--- src/rtl/dmem_arbiter.sv ---
// Data-memory arbiter: fixed CPU priority with a starvation-forced EXT grant.
// Optional DMEM_ARB_STATS_EN adds saturating conflict/stall counters.
module dmem_arbiter #(
    parameter int ADDR_WIDTH   = 10,
    parameter int DATA_WIDTH   = 32,
    parameter int STARVE_LIMIT = 4,
    parameter int CNT_WIDTH    = 4
) (
    input  logic                  clk,
    input  logic                  reset_b,
    input  logic                  cpu_req,
    input  logic                  cpu_we,
    input  logic [ADDR_WIDTH-1:0] cpu_addr,
    input  logic [DATA_WIDTH-1:0] cpu_wdata,
    output logic                  cpu_gnt,
    output logic [DATA_WIDTH-1:0] cpu_rdata,
    output logic                  cpu_rvalid,
    input  logic                  ext_req,
    input  logic                  ext_we,
    input  logic [ADDR_WIDTH-1:0] ext_addr,
    input  logic [DATA_WIDTH-1:0] ext_wdata,
    output logic                  ext_gnt,
    output logic [DATA_WIDTH-1:0] ext_rdata,
    output logic                  ext_rvalid,
    output logic [ADDR_WIDTH-1:0] mem_addr,
    output logic [DATA_WIDTH-1:0] mem_din,
    output logic                  mem_read,
    output logic                  mem_write,
    input  logic [DATA_WIDTH-1:0] mem_dout
`ifdef DMEM_ARB_STATS_EN
    ,
    output logic [31:0]           conflict_cnt,
    output logic [31:0]           cpu_stall_cnt
`endif
);

    // state     | meaning
    // CPU_PRI   | CPU wins every conflict; starvation counter runs
    // EXT_FORCE | single cycle where a waiting EXT request wins
    typedef enum logic {
        CPU_PRI   = 1'b0,
        EXT_FORCE = 1'b1
    } state_t;

    localparam logic [CNT_WIDTH-1:0] LIMIT = CNT_WIDTH'(STARVE_LIMIT);

    state_t                 state_q, state_d;
    logic [CNT_WIDTH-1:0]   starve_cnt_q, starve_cnt_d;
    logic [CNT_WIDTH-1:0]   cnt_inc;
    logic [DATA_WIDTH-1:0]  cpu_rdata_q, ext_rdata_q;
    logic                   cpu_rvalid_q, ext_rvalid_q;

    assign cnt_inc = starve_cnt_q + 1'b1;

    // Grants are gated by reset so nothing reaches dmem while held in reset.
    always_comb begin
        cpu_gnt = 1'b0;
        ext_gnt = 1'b0;
        if (reset_b) begin
            case (state_q)
                CPU_PRI: begin
                    cpu_gnt = cpu_req;
                    ext_gnt = ext_req & ~cpu_req;
                end
                EXT_FORCE: begin
                    ext_gnt = ext_req;
                    cpu_gnt = cpu_req & ~ext_req;
                end
                default: begin
                    cpu_gnt = 1'b0;
                    ext_gnt = 1'b0;
                end
            endcase
        end
    end

    always_comb begin
        state_d      = CPU_PRI;
        starve_cnt_d = '0;
        case (state_q)
            CPU_PRI: begin
                if (cpu_req && ext_req) begin
                    starve_cnt_d = cnt_inc;
                    if (cnt_inc == LIMIT) begin
                        state_d = EXT_FORCE;
                    end
                end
            end
            EXT_FORCE: begin
                state_d      = CPU_PRI;
                starve_cnt_d = '0;
            end
            default: begin
                state_d      = CPU_PRI;
                starve_cnt_d = '0;
            end
        endcase
    end

    always_ff @(posedge clk) begin
        if (!reset_b) begin
            state_q      <= CPU_PRI;
            starve_cnt_q <= '0;
        end else begin
            state_q      <= state_d;
            starve_cnt_q <= starve_cnt_d;
        end
    end

    always_comb begin
        mem_addr  = '0;
        mem_din   = '0;
        mem_read  = 1'b0;
        mem_write = 1'b0;
        if (cpu_gnt) begin
            mem_addr  = cpu_addr;
            mem_din   = cpu_wdata;
            mem_read  = ~cpu_we;
            mem_write = cpu_we;
        end else if (ext_gnt) begin
            mem_addr  = ext_addr;
            mem_din   = ext_wdata;
            mem_read  = ~ext_we;
            mem_write = ext_we;
        end
    end

    always_ff @(posedge clk) begin
        if (!reset_b) begin
            cpu_rdata_q  <= '0;
            ext_rdata_q  <= '0;
            cpu_rvalid_q <= 1'b0;
            ext_rvalid_q <= 1'b0;
        end else begin
            cpu_rvalid_q <= cpu_gnt & ~cpu_we;
            ext_rvalid_q <= ext_gnt & ~ext_we;
            if (cpu_gnt && !cpu_we) begin
                cpu_rdata_q <= mem_dout;
            end
            if (ext_gnt && !ext_we) begin
                ext_rdata_q <= mem_dout;
            end
        end
    end

    assign cpu_rdata  = cpu_rdata_q;
    assign ext_rdata  = ext_rdata_q;
    assign cpu_rvalid = cpu_rvalid_q;
    assign ext_rvalid = ext_rvalid_q;

`ifdef DMEM_ARB_STATS_EN
    logic [31:0] conflict_cnt_q, cpu_stall_cnt_q;

    always_ff @(posedge clk) begin
        if (!reset_b) begin
            conflict_cnt_q  <= '0;
            cpu_stall_cnt_q <= '0;
        end else begin
            if (cpu_req && ext_req && (conflict_cnt_q != '1)) begin
                conflict_cnt_q <= conflict_cnt_q + 32'd1;
            end
            if (cpu_req && !cpu_gnt && (cpu_stall_cnt_q != '1)) begin
                cpu_stall_cnt_q <= cpu_stall_cnt_q + 32'd1;
            end
        end
    end

    assign conflict_cnt  = conflict_cnt_q;
    assign cpu_stall_cnt = cpu_stall_cnt_q;
`endif

endmodule
--- config.mk ---
export PLATFORM = asap7
export DESIGN_NAME = dmem_arbiter
export DESIGN_NICKNAME = d
export VERILOG_FILES = /design/src/rtl/dmem_arbiter.sv
export SDC_FILE = /design/constraint.sdc
export NUM_CORES = 1
export LEC_CHECK = 0
export BUFFER_PORTS_ARGS = -buffer_cell BUFx2_ASAP7_75t_R
export CAP_MARGIN = 20
export CORE_AREA = 1.5 1.5 14.1 11.8
export CORNER = TC
export DETAILED_ROUTE_END_ITERATION = 12
export DIE_AREA = 0 0 15.6 13.3
export HOLD_SLACK_MARGIN = 15.0
export PLACE_DENSITY = 0.81
export SLEW_MARGIN = 20
export SYNTH_ARGS = -nofsm -noshare
export SYNTH_HDL_FRONTEND = slang
export SYNTH_SLANG_ARGS = --single-unit
--- constraint.sdc ---
# times in ps, capacitances in fF
create_clock -name clk -period 210 [get_ports clk]
set_clock_uncertainty 10 [all_clocks]
set_input_delay 10.5 -clock clk [delete_from_list [all_inputs] [get_ports clk]]
set_output_delay 10.5 -clock clk [all_outputs]
set_load 2 [all_outputs]
Word level (Yosys, flattened, before mapping)
Cells that the tools add are included.

Add/sub/neg operators: 1. Eq/ne operators: 1. Muxes and demuxes: 17. Bitwise operators: 9. Reductions and logical operators: 5.

Operator list (count): 2-to-1 mux 32 bit (2); 2-to-1 mux 10 bit (2); 2-to-1 mux 1 bit (8); case mux 4 bit (2 select lines) (1); case mux 1 bit (2 select lines) (3); NOT 1 bit (5); adder 4 x 1 -> 4 bit (second input constant) (1); AND 1 bit (4); equality test 4 x 3 -> 1 bit (second input constant) (1); 2-to-1 mux 4 bit (1); logical AND 1 bit (3); zero test 1 bit (2).

Register bits after elaboration: 71. Input bits: 122. Output and inout port bits: 112. Logic and storage cells: 39.

Logic depth before layout (Yosys ltp)
Gate-level depths: netlist (run 1).

Depth after elaboration: 6. Mapped depth: 6. Gate-level depth less buffers: 3.

Least setup slack after synthesis (run 1)
Ideal clock, no wire load.

Path type: register -> register. From: register state_q. To: register ext_rdata_q[0], in the netlist ext_rdata[0]. Library setup time: 20.1 ps. Data arrival time: 185.4 ps. Required time: 179.9 ps. Slack: -5.5 ps. Stages on the path, launching flop included: 5. Path buffers: 1. Period minus slack after synthesis: 215.5 ps. Path through: DFFHQNx1 -> NAND2x1 -> AND3x4 -> BUFx3 -> OA211x2.

Word-level cells in the longest chain between the ends: 4.

Ends and longest elaborated chain: start: declaration (line 47) `state_t state_q, state_d;`; start signal: assignment (line 105) `state_q <= state_d;`; NOT 1 bit (line 60) `case (state_q)`; case mux 1 bit (2 select lines) (*) (line 60); 2-to-1 mux 1 bit (*) (line 59) `if (reset_b) begin`; logical AND 1 bit (*) (line 140) `if (ext_gnt && !ext_we) begin`; end signal: assignment (line 141) `ext_rdata_q <= mem_dout;`; end: declaration (line 50) `logic [DATA_WIDTH-1:0] cpu_rdata_q, ext_rdata_q;`.

Every way passes the cells marked *; elsewhere a longest branch is shown, timed or not. A chain may end at the register's enable or synchronous reset.

Worst setup path after layout (run 1)
From: register state_q. To: output port mem_din[4].

Word-level cells in the longest chain between the ends: 5. Elaborated cells between the ends (all ways): 7. Those cells by class: mux (6); bitwise (1).

Ends and longest elaborated chain: NOT 1 bit (line 60); case mux 1 bit (2 select lines) (line 60); 2-to-1 mux 1 bit (line 59); 2-to-1 mux 32 bit (line 120) `end else if (ext_gnt) begin`; 2-to-1 mux 32 bit (*) (line 115) `if (cpu_gnt) begin`; end: declaration (line 26) `output logic [DATA_WIDTH-1:0] mem_din,`.

Marks and branches as above.

==> flow_metrics.tcl, run 1 <==
set metrics [dict create \
    swShare 0.266 \
    synth_warnings 1 \
    routed_wirelength_mm 1.96 \
    via_count 5705 \
    crit_end "mem_din[4]" \
    outcome "finished, violations left" \
    path_max_fanout 12 \
    dr.pass1.iters 4 \
    critical_path_class "reg2out" \
    remaining_drc_errors 0 \
    synth_nets 498 \
    crit_arrival_ps 263 \
    max_cap_viol_count 0 \
    synth_top_area_cell "DFFHQNx1" \
    fillers 580 \
    share_comb_of_total_power 0.255 \
    r2r_setup_slack_ps -25 \
    hpwl_mm 1.35 \
    clk_latency_ps 62 \
    htree_levels 3 \
    fin_ws_ps -73.3 \
    p_clk_frac 0.326 \
    cts_buffers 9 \
    min_period_ps 283 \
    p_seq_frac 0.420 \
    num_rows 37 \
    grt_pass1_wl_mm 2.90 \
    ir_drop_mv 5.31 \
    vias_per_cell 6.92 \
    ys_seq_area_frac 0.400 \
    syn_inst 376 \
    violations "setup timing" \
    fmax_mhz 3530 \
    synth-seq-cells 71 \
    core_um2 126 \
    p_leak_uw 0.0791 \
    ant_nets 0 \
    design_area_um2 84.4 \
    wire_per_inst_um 2.38 \
    hp-class "in2reg" \
    tns_ps -3861 \
    grtUsageTotal 0.109 \
    slew_headroom 0.601 \
    cts_sinks 71 \
    fin_nets 867 \
    drive_above_1_share 0.615 \
    io_buffers 233 \
    start_util 0.412 \
    r2r_end "ext_rdata[14]" \
    postLayoutCoreUtil 0.671 \
    rsz0062_at_grt "yes" \
    cts_tree "built" \
    yosys-top-cells-area "DFFHQNx1 40%, AOI221x1 13%, AO32x1 9.7%" \
    p_int_uw 750 \
    die_x_um 15.6 \
    instances_no_fill 824 \
    worst_r2r_path_depth 6 \
    cp_data_required_time_ps 190 \
    synth_top_area_frac 0.400 \
    n_antenna_cell 0 \
    fin_crit_sh 1.35 \
    grt_overflow 0 \
    io_pins 234 \
    critical_path.startpoint_type "flop" \
    setup_violations 91 \
    seq_area_um2 20.7 \
    yosys.cell_types.count 25 \
    placedCellCount 666 \
    endpoint_kind "output port" \
    drv_slew 0 \
    area_growth_pct 62.8 \
    avgSynthCellArea_um2 0.138 \
    syn_area_um2 51.8 \
    dieArea_um2 207 \
    gp_congestion 0.588 \
    die_h_um 13.3 \
    hold_viol_final 0 \
    clk_pin_slew_ps 23 \
    grt_max_degree 45 \
    multi_input_area_um2 24.2 \
    placed_area_um2 69.6 \
    grt_pass1_vias 5589 \
    tightest_slew_ps 128 \
    switchingPower_uw 271 \
    drtIter0Drc 141 \
    root_buffer "BUFx4" \
    clock_path_buffers 2 \
    critPathLaunch "state_q" \
    p_per_area_nw_per_um2 12100 \
    r2r_start "state_q" \
]
==> worst min path at each step <==
stage / cells past startpoint / from / to / slack, ps
6_report: 6 / mem_dout[29] / cpu_rdata[29] / 16
3_3_place_gp: 3 / mem_dout[7] / cpu_rdata[7] / 34
3_5_place_dp: 3 / mem_dout[6] / cpu_rdata[6] / 34
5_1_grt: 6 / mem_dout[17] / cpu_rdata[17] / 16
4_1_cts: 6 / mem_dout[21] / cpu_rdata[21] / 15
2_1_floorplan: 2 / mem_dout[0] / cpu_rdata[0] / 13
==> synth_stat cells <==
master     n
AND3x1     1
BUFx2     25
BUFx4f     1
NOR2x1    33
NAND2x1    1
AND2x4     1
BUFx6f     5
AND4x1     2
OR4x1     32
BUFx12f    3
OR3x1      1
AND2x2     5
AOI21x1    1
DFFHQNx1  71
INVx1     71
XOR2x2     2
AOI221x1  32
OA211x2   32
AO32x1    43
BUFx3      8
OAI21x1    1
AND3x4     1
NAND2x2    2
AO211x2    1
AO21x1     1
==> final cells by class <==
cell class                 instances  share of cell area
timing repair buffer             399               0.380
multi-input combinational        193               0.287
sequential                        71               0.245
inverter                          71              0.0368
tap                               74              0.0256
clock buffer                      16              0.0254
==> state kept, by name, indices dropped and copies added, names as in the netlist <==
name          count
cpu_rdata        32
cpu_rvalid        1
ext_rdata        32
ext_rvalid        1
starve_cnt_q      4
state_q           1
==> layout by cell type (no fill, tap or decap) <==
| cell type | instances |
|---|---|
| NAND2x2 | 3 |
| AND3x1 | 1 |
| BUFx4 | 9 |
| BUFx3 | 50 |
| OR4x1 | 32 |
| BUFx4f | 2 |
| AO32x1 | 43 |
| BUFx5 | 1 |
| BUFx10 | 3 |
| OA211x2 | 32 |
| DFFHQNx1 | 71 |
| AOI21x1 | 1 |
| BUFx24 | 1 |
| AND4x1 | 2 |
| OAI21x1 | 1 |
| BUFx12f | 5 |
| XOR2x2 | 2 |
| NOR2x1 | 33 |
| AND2x4 | 3 |
| AO21x1 | 1 |
| OR3x1 | 1 |
| AOI221x1 | 32 |
| AND3x4 | 2 |
| AND2x2 | 3 |
| BUFx2 | 329 |
| INVx1 | 71 |
| AO211x2 | 1 |
| BUFx6f | 15 |
==> critical path: stages (launching register included) <==
cell and delay, ps:
DFFHQNx1 58, BUFx3 25, NAND2x2 11, BUFx6f 26, BUFx12f 22, AO32x1 34, BUFx3 21
==> cell families after synthesis <==
| group | Yosys count | synth area share |
|---|---|---|
| and+or+nand+nor | 79 | 0.149 |
| AOI/OAI and AO/OA | 111 | 0.306 |
| buffers and inverters | 113 | 0.140 |
| xor gates and xnor gates | 2 | 0.00619 |
| DFF | 71 | 0.400 |
==> power by group through the flow <==
| stage | clock [µW] | sequential (µW) | combinational (µW) |
|---|---|---|---|
| 2_1_floorplan | 0 | 444 | 112 |
| 3_3_place_gp | 0 | 445 | 197 |
| 3_5_place_dp | 0 | 445 | 199 |
| 4_1_cts | 333 | 428 | 256 |
| 5_1_grt | 347 | 429 | 271 |
| 6_report | 332 | 429 | 260 |
==> metrics by stage <==
stage	hold WS (ps)	power (µW)	setup slack (ps)
6_report	15.9	1020	-73.3
5_1_grt	15.6	1050	-81.4
4_1_cts	15.2	1020	-70.4
3_5_place_dp	33.6	644	-10.6
3_3_place_gp	33.6	642	-7.67
2_1_floorplan	13.3	555	0.470
==> timing repair <==
item | in CTS | in global routing
setup endpoints to repair | 88 | 100
endpoints found under the hold margin | 71 | 1
gates cloned | 8 | 1
resized for setup | 58 | 15
setup buffers | 3 | 0
hold buffers | 129 | 1
pin swaps | 5 | 69
==> metal layers <==
layer	vias to the layer above	global-route usage	wire, µm
M1	2123	-	-
M3	567	0.212	888
M5	4	0.0597	194
M7	-	0	0
M4	197	0.0487	261
M2	2814	0.216	612
M6	0	0	0
Note: power is estimated with default switching activity, not from simulation.
==> run 2: changes to the inputs <==
==> config.mk (replaced) <==
export PLATFORM = asap7
export DESIGN_NAME = dmem_arbiter
export DESIGN_NICKNAME = d
export VERILOG_FILES = /design/src/rtl/dmem_arbiter.sv
export SDC_FILE = /design/constraint.sdc
export NUM_CORES = 1
export LEC_CHECK = 0
export ABC_AREA = 1
export CAP_MARGIN = 20
export CELL_PAD_IN_SITES_DETAIL_PLACEMENT = 1
export CELL_PAD_IN_SITES_GLOBAL_PLACEMENT = 1
export CORE_AREA = 1.5 1.5 15.1 12.6
export CORNER = TC
export DETAILED_ROUTE_END_ITERATION = 12
export DIE_AREA = 0 0 16.6 14.1
export DONT_BUFFER_PORTS = 1
export HOLD_SLACK_MARGIN = 15.0
export PLACE_DENSITY = 0.8
export SLEW_MARGIN = 20
export SYNTH_ARGS = -nofsm -noshare
export SYNTH_HDL_FRONTEND = slang
export SYNTH_SLANG_ARGS = --single-unit
==> run 2 against run 1 <==
  * The flow still finishes with violations (setup timing)
  * Sequential share of layout area rose by 0.10 points
  * Utilization fell by 9.7 points
  * Die area rose by 13%
  * Setup slack improved by 8.3 ps
  * Routed wire length rose by 14%
  * Count of clock-buffer cells in the layout fell by 2
  * Non-clock buffer count fell by 188
  * Maximum frequency rose by 3.0%
  * Largest power group unchanged
==> flow_metrics.tcl, run 2 <==
set metrics [dict create \
    outcome "finished, violations left" \
    io_buffers 0 \
    fillers 1002 \
    cts_buffers 9 \
    setup_violations 110 \
    ys.flop_type "DFFHQNx1" \
    tightest_slew_ps 226 \
    cp_slowest_cell "DFFHQNx1" \
    clk_pin_slew_ps 25 \
    path_max_fanout 14 \
    whs_ps 17.4 \
    grt_max_degree 34 \
    max_cap_viol_count 0 \
    clk_latency_ps 63 \
    grt_pass1_wl_mm 2.86 \
    grt_overflow 0 \
    drive_above_1_share 0.462 \
    crit_arrival_ps 254 \
    n_antenna_cell 0 \
    worst_r2r_path_depth 7 \
    final_cell_mix "162 x BUFx2, 73 x INVx1, 71 x DFFHQNx1" \
    cts_sinks 71 \
    core_um2 146 \
    violations "setup timing" \
    critPathLaunch "state_q" \
    r2r_start "state_q" \
    synth_top_area_frac 0.335 \
    cp.depth 4 \
    synth-seq-cells 71 \
    m2Wirelength_um 700 \
    layout_commonest_cell "BUFx2" \
    syn_inst 451 \
    critical_path_class "reg2out" \
    hpwl_mm 1.32 \
    syn_area_um2 61.8 \
    hp-class "in2reg" \
    dieArea_um2 234 \
    die_x_um 16.6 \
    area_growth_pct 35.9 \
    slew_headroom 0.294 \
    cts_tree "built" \
    fin_nets 754 \
    synth_nets 573 \
    die_h_um 14.1 \
    r2r_setup_slack_ps -34 \
    drtIter0Drc 46 \
    grtUsageTotal 0.0985 \
    path_buf_inv 1 \
    start_util 0.422 \
    ys_seq_area_frac 0.335 \
    instances_no_fill 717 \
    hold_viol_final 0 \
    synth_top_area_cell "DFFHQNx1" \
    seq_area_um2 20.7 \
    ir_drop_mv 5.57 \
    rsz0062_at_grt "yes" \
    routed_wirelength_mm 2.22 \
    min_period_ps 275 \
    crit_end "mem_din[13]" \
    dr.pass1.iters 4 \
    critical_path.startpoint_type "flop" \
    synthArstFlopShare 0 \
    remaining_drc_errors 0 \
    hold_start "mem_dout[15]" \
    route.m3.wl_mm 1.05 \
    cp_data_required_time_ps 190 \
    avgSynthCellArea_um2 0.137 \
    wl_m4_um 291 \
    synth_warnings 1 \
    htree_levels 3 \
    grt_pass1_vias 4828 \
    endpoint_kind "output port" \
    multi_input_area_um2 36.3 \
    drv_slew 0 \
    wire_per_inst_um 3.10 \
    clock_path_buffers 2 \
    via_count 5310 \
    fmax_mhz 3640 \
    gp_congestion 0.564 \
    p_per_area_nw_per_um2 12100 \
    io_pins 234 \
    p_leak_uw 0.0760 \
    vias_per_cell 7.41 \
    path_delay_family "flip-flops" \
    synth.most_common_cell "INVx1" \
    ant_nets 0 \
    fin_ws_ps -65.0 \
    crit_chain "AND2x4 -> NOR2x2 -> BUFx6f -> AO22x2" \
    r2r_end "ext_rdata[18]" \
    fin_crit_sh 1.31 \
    synth_common_cells "75 x INVx1, 71 x DFFHQNx1, 64 x AOI21x1, 64 x NAND3x1, 64 x OAI21x1" \
    placedCellCount 512 \
    root_buffer "BUFx4" \
    yosys.cell_types.count 22 \
    worst_path_largest_cell_delay_ps 68 \
    yosys-top-cells-area "DFFHQNx1 33%, NAND3x1 17%, AOI21x1 12%" \
    num_rows 40 \
]
-- run 2: changes by cell type after synthesis, moves of 43 or more --
cell / before / now
NAND3x1: 0 / 64
AO32x1: 43 / 0
AOI21x1: 1 / 64
OAI21x1: 1 / 64
-- run 2: layout make-up --
class / count / area share
Clock buffer: 14 / 0.0265
Clock inverter: 2 / 0.00174
Inverter: 78 / 0.0418
Multi-Input combinational cell: 261 / 0.432
Sequential cell: 71 / 0.246
Tap cell: 80 / 0.0278
Timing Repair Buffer: 211 / 0.224
-- run 2: logic make-up after synthesis --
group / count (synthesis) / share of synthesized area
flip-flops: 71 / 0.335
AND/OR/NAND/NOR: 86 / 0.203
XOR/XNOR: 1 / 0.00259
AO/OA/AOI/OAI: 173 / 0.343
buffers and inverters: 120 / 0.117
-- run 2: where the power goes --
part           total [µW]  internal (µW)  switching, µW
Clock                 365            212            153
Sequential            415            412           3.26
Combinational         233           94.3            139
-- run 2: worst min-delay path: cells and delay by family --
family	cells	cell delay, ps
AND/OR/NAND/NOR	1	16
buffers and inverters	4	71
AO/OA/AOI/OAI	1	10
-- run 2: worst min-delay path by stage --
stage | end | slack (ps) | cells after the start
2_1_floorplan | cpu_rdata[0] | 12 | 2
3_3_place_gp | cpu_rdata[6] | 13 | 2
3_5_place_dp | cpu_rdata[6] | 13 | 2
4_1_cts | ext_rdata[25] | -37 | 3
5_1_grt | ext_rdata[4] | 16 | 6
6_report | cpu_rdata[15] | 17 | 6
-- run 2: timing repair --
| action | CTS | global route |
|---|---|---|
| gates resized for setup | 24 | 50 |
| setup endpoints to repair | 75 | 113 |
| pin swaps | 4 | 7 |
| hold endpoints to repair | 71 | 62 |
| hold buffers | 110 | 54 |
| gates cloned | 7 | 7 |
| setup buffers | 6 | 7 |
-- run 2: per-stage QoR --
stage	power, µW	area (µm²)	setup TNS (ps)	worst slack [ps]	util
after floorplan	557	61.8	-86.8	-2.56	-
after global placement	560	63.5	-10.8	-1.41	0.433
after detailed placement	562	63.5	-106	-4.92	0.433
after CTS	979	76.1	-2944	-56.8	0.520
after global routing	1040	84.0	-5225	-77.1	0.574
final	1010	84.0	-4136	-65.0	0.574
-- run 2: routing by layer --
metal  track usage  share of wire  vias up
M1               -              -     1869
M2           0.180           0.32     2845
M3           0.196           0.47      443
M4          0.0658           0.13      153
M5          0.0424          0.080        0
M6               0              0        0
M7               0              0        -
==> run 3: changes to the inputs <==
--- a/config.mk
+++ b/config.mk
@@ -11,6 +11,7 @@
 export CELL_PAD_IN_SITES_GLOBAL_PLACEMENT = 1
 export CORE_AREA = 1.5 1.5 15.1 12.6
 export CORNER = TC
+export CTS_BUF_LIST = BUFx16f_ASAP7_75t_R
 export DETAILED_ROUTE_END_ITERATION = 12
 export DIE_AREA = 0 0 16.6 14.1
 export DONT_BUFFER_PORTS = 1
==> run 3 against run 2 <==
  * The run still ends with setup timing unresolved
  * Setup slack better by 28 ps
  * Power up 17%
  * Via count down 4.3%
  * Non-clock buffer count down 56
  * Global-route usage down 0.17 points
  * Worst hold slack worse by 1.6 ps
  * Largest cell class unchanged
  * Largest power group is now the clock network
==> flow_metrics.tcl, run 3 (synthesized netlist as in run 2, its figures left out) <==
set metrics [dict create \
    final_cell_mix "110 x BUFx2, 74 x INVx1, 71 x DFFHQNx1" \
    fin_nets 698 \
    slew_headroom 0.303 \
    dr.pass1.iters 4 \
    io_buffers 0 \
    ir_drop_mv 6.18 \
    cts_sinks 71 \
    drive_above_1_share 0.415 \
    start_util 0.422 \
    drv_slew 0 \
    remaining_drc_errors 0 \
    gp_congestion 0.564 \
    io_pins 234 \
    dp_slack_ps -4.92 \
    grtUsageTotal 0.0967 \
    wire_per_inst_um 3.07 \
    fillers 956 \
    via_count 5080 \
    drtIter0Drc 72 \
    cts_buffers 9 \
    cts_tree "built" \
    area_growth_pct 30.5 \
    tightest_slew_ps 223 \
    crit_arrival_ps 226 \
    fin_ws_ps -36.7 \
    setup_violations 110 \
    hpwl_mm 1.32 \
    min_period_ps 247 \
    critical_path.startpoint_type "flop" \
    grt_overflow 0 \
    htree_levels 3 \
    m2Wirelength_um 688 \
    violations "setup timing" \
    n_antenna_cell 0 \
    postLayoutCoreUtil 0.551 \
    max_cap_viol_count 0 \
    fin_crit_sh 1.17 \
    dieArea_um2 234 \
    p_leak_uw 0.0743 \
    root_buffer "BUFx16f" \
    vias_per_cell 7.69 \
    power_uw 1180 \
    hold_viol_final 0 \
    grt_pass1_wl_mm 2.82 \
    die_h_um 14.1 \
    route.m3.wl_um 881 \
    rsz0062_at_grt "yes" \
    core_um2 146 \
    routed_wirelength_mm 2.03 \
    fmax_mhz 4050 \
    outcome "finished, violations left" \
    endpoint_kind "output port" \
    critical_path_class "reg2out" \
    clock_path_buffers 2 \
    wl_m4_um 276 \
    multi_input_area_um2 35.6 \
    layout_commonest_cell "BUFx2" \
    die_x_um 16.6 \
    cp_data_required_time_ps 190 \
    grt_max_degree 33 \
    hp-class "in2reg" \
    clk_pin_slew_ps 11 \
    ant_nets 0 \
    path_max_fanout 17 \
    seq_area_um2 20.7 \
    clk_latency_ps 47 \
    grt_pass1_vias 4769 \
    num_rows 40 \
    p_per_area_nw_per_um2 14700 \
]
[run 3: power by group]
group | switching (µW) | internal [µW]
logic | 128 | 81.9
registers | 3.15 | 419
clock network | 186 | 365
total | 318 | 866
[run 3: path summary, 6_finish.rpt]
path              slack (ps)            start  cells past startpoint               to
setup reg to reg         -25          state_q                      7     ext_rdata[8]
hold reg to reg           60  starve_cnt_q[1]                      2  starve_cnt_q[1]
setup / recovery         -37          state_q                      4      mem_din[31]
hold / removal            16          ext_req                      5    cpu_rdata[26]
[run 3: final cells by class]
type,instances,share of cell area
sequential,71,0.257
inverter,78,0.0434
tap,80,0.0289
timing repair buffer,155,0.182
clock inverter,5,0.00398
multi-input combinational,261,0.442
clock buffer,11,0.0437
[run 3: timing repair]
item,in CTS,in global routing
resized for setup,25,50
setup buffers,6,6
endpoints found under the setup margin,62,111
cloned,7,6
endpoints found under the hold margin,68,0
pin swaps,4,5
hold buffers,110,0
[run 3: critical path, cell delays in order (launching register included)]
cell and delay [ps]:
DFFHQNx1 61, NOR2x1 23, NOR2x2 22, BUFx6f 29, AO22x2 38
[run 3: layer usage]
layer / vias to the layer above / GRT usage / part of all wire
M1: 1762 / - / -
M2: 2700 / 0.183 / 0.34
M6: 0 / 0 / 0
M3: 466 / 0.186 / 0.43
M7: - / 0 / 0
M4: 152 / 0.0629 / 0.14
M5: 0 / 0.0442 / 0.090
[run 3: per-stage QoR]
step / instances / TNS, ps / hold slack (ps) / cell area [µm²]
2_1_floorplan: 451 / -86.8 / 12.0 / 61.8
3_3_place_gp: 512 / -10.8 / 12.7 / 63.5
3_5_place_dp: 512 / -106 / 13.2 / 63.5
4_1_cts: 651 / -1765 / 15.9 / 77.6
5_1_grt: 661 / -3042 / 17.7 / 80.7
6_report: 661 / -2234 / 15.7 / 80.7
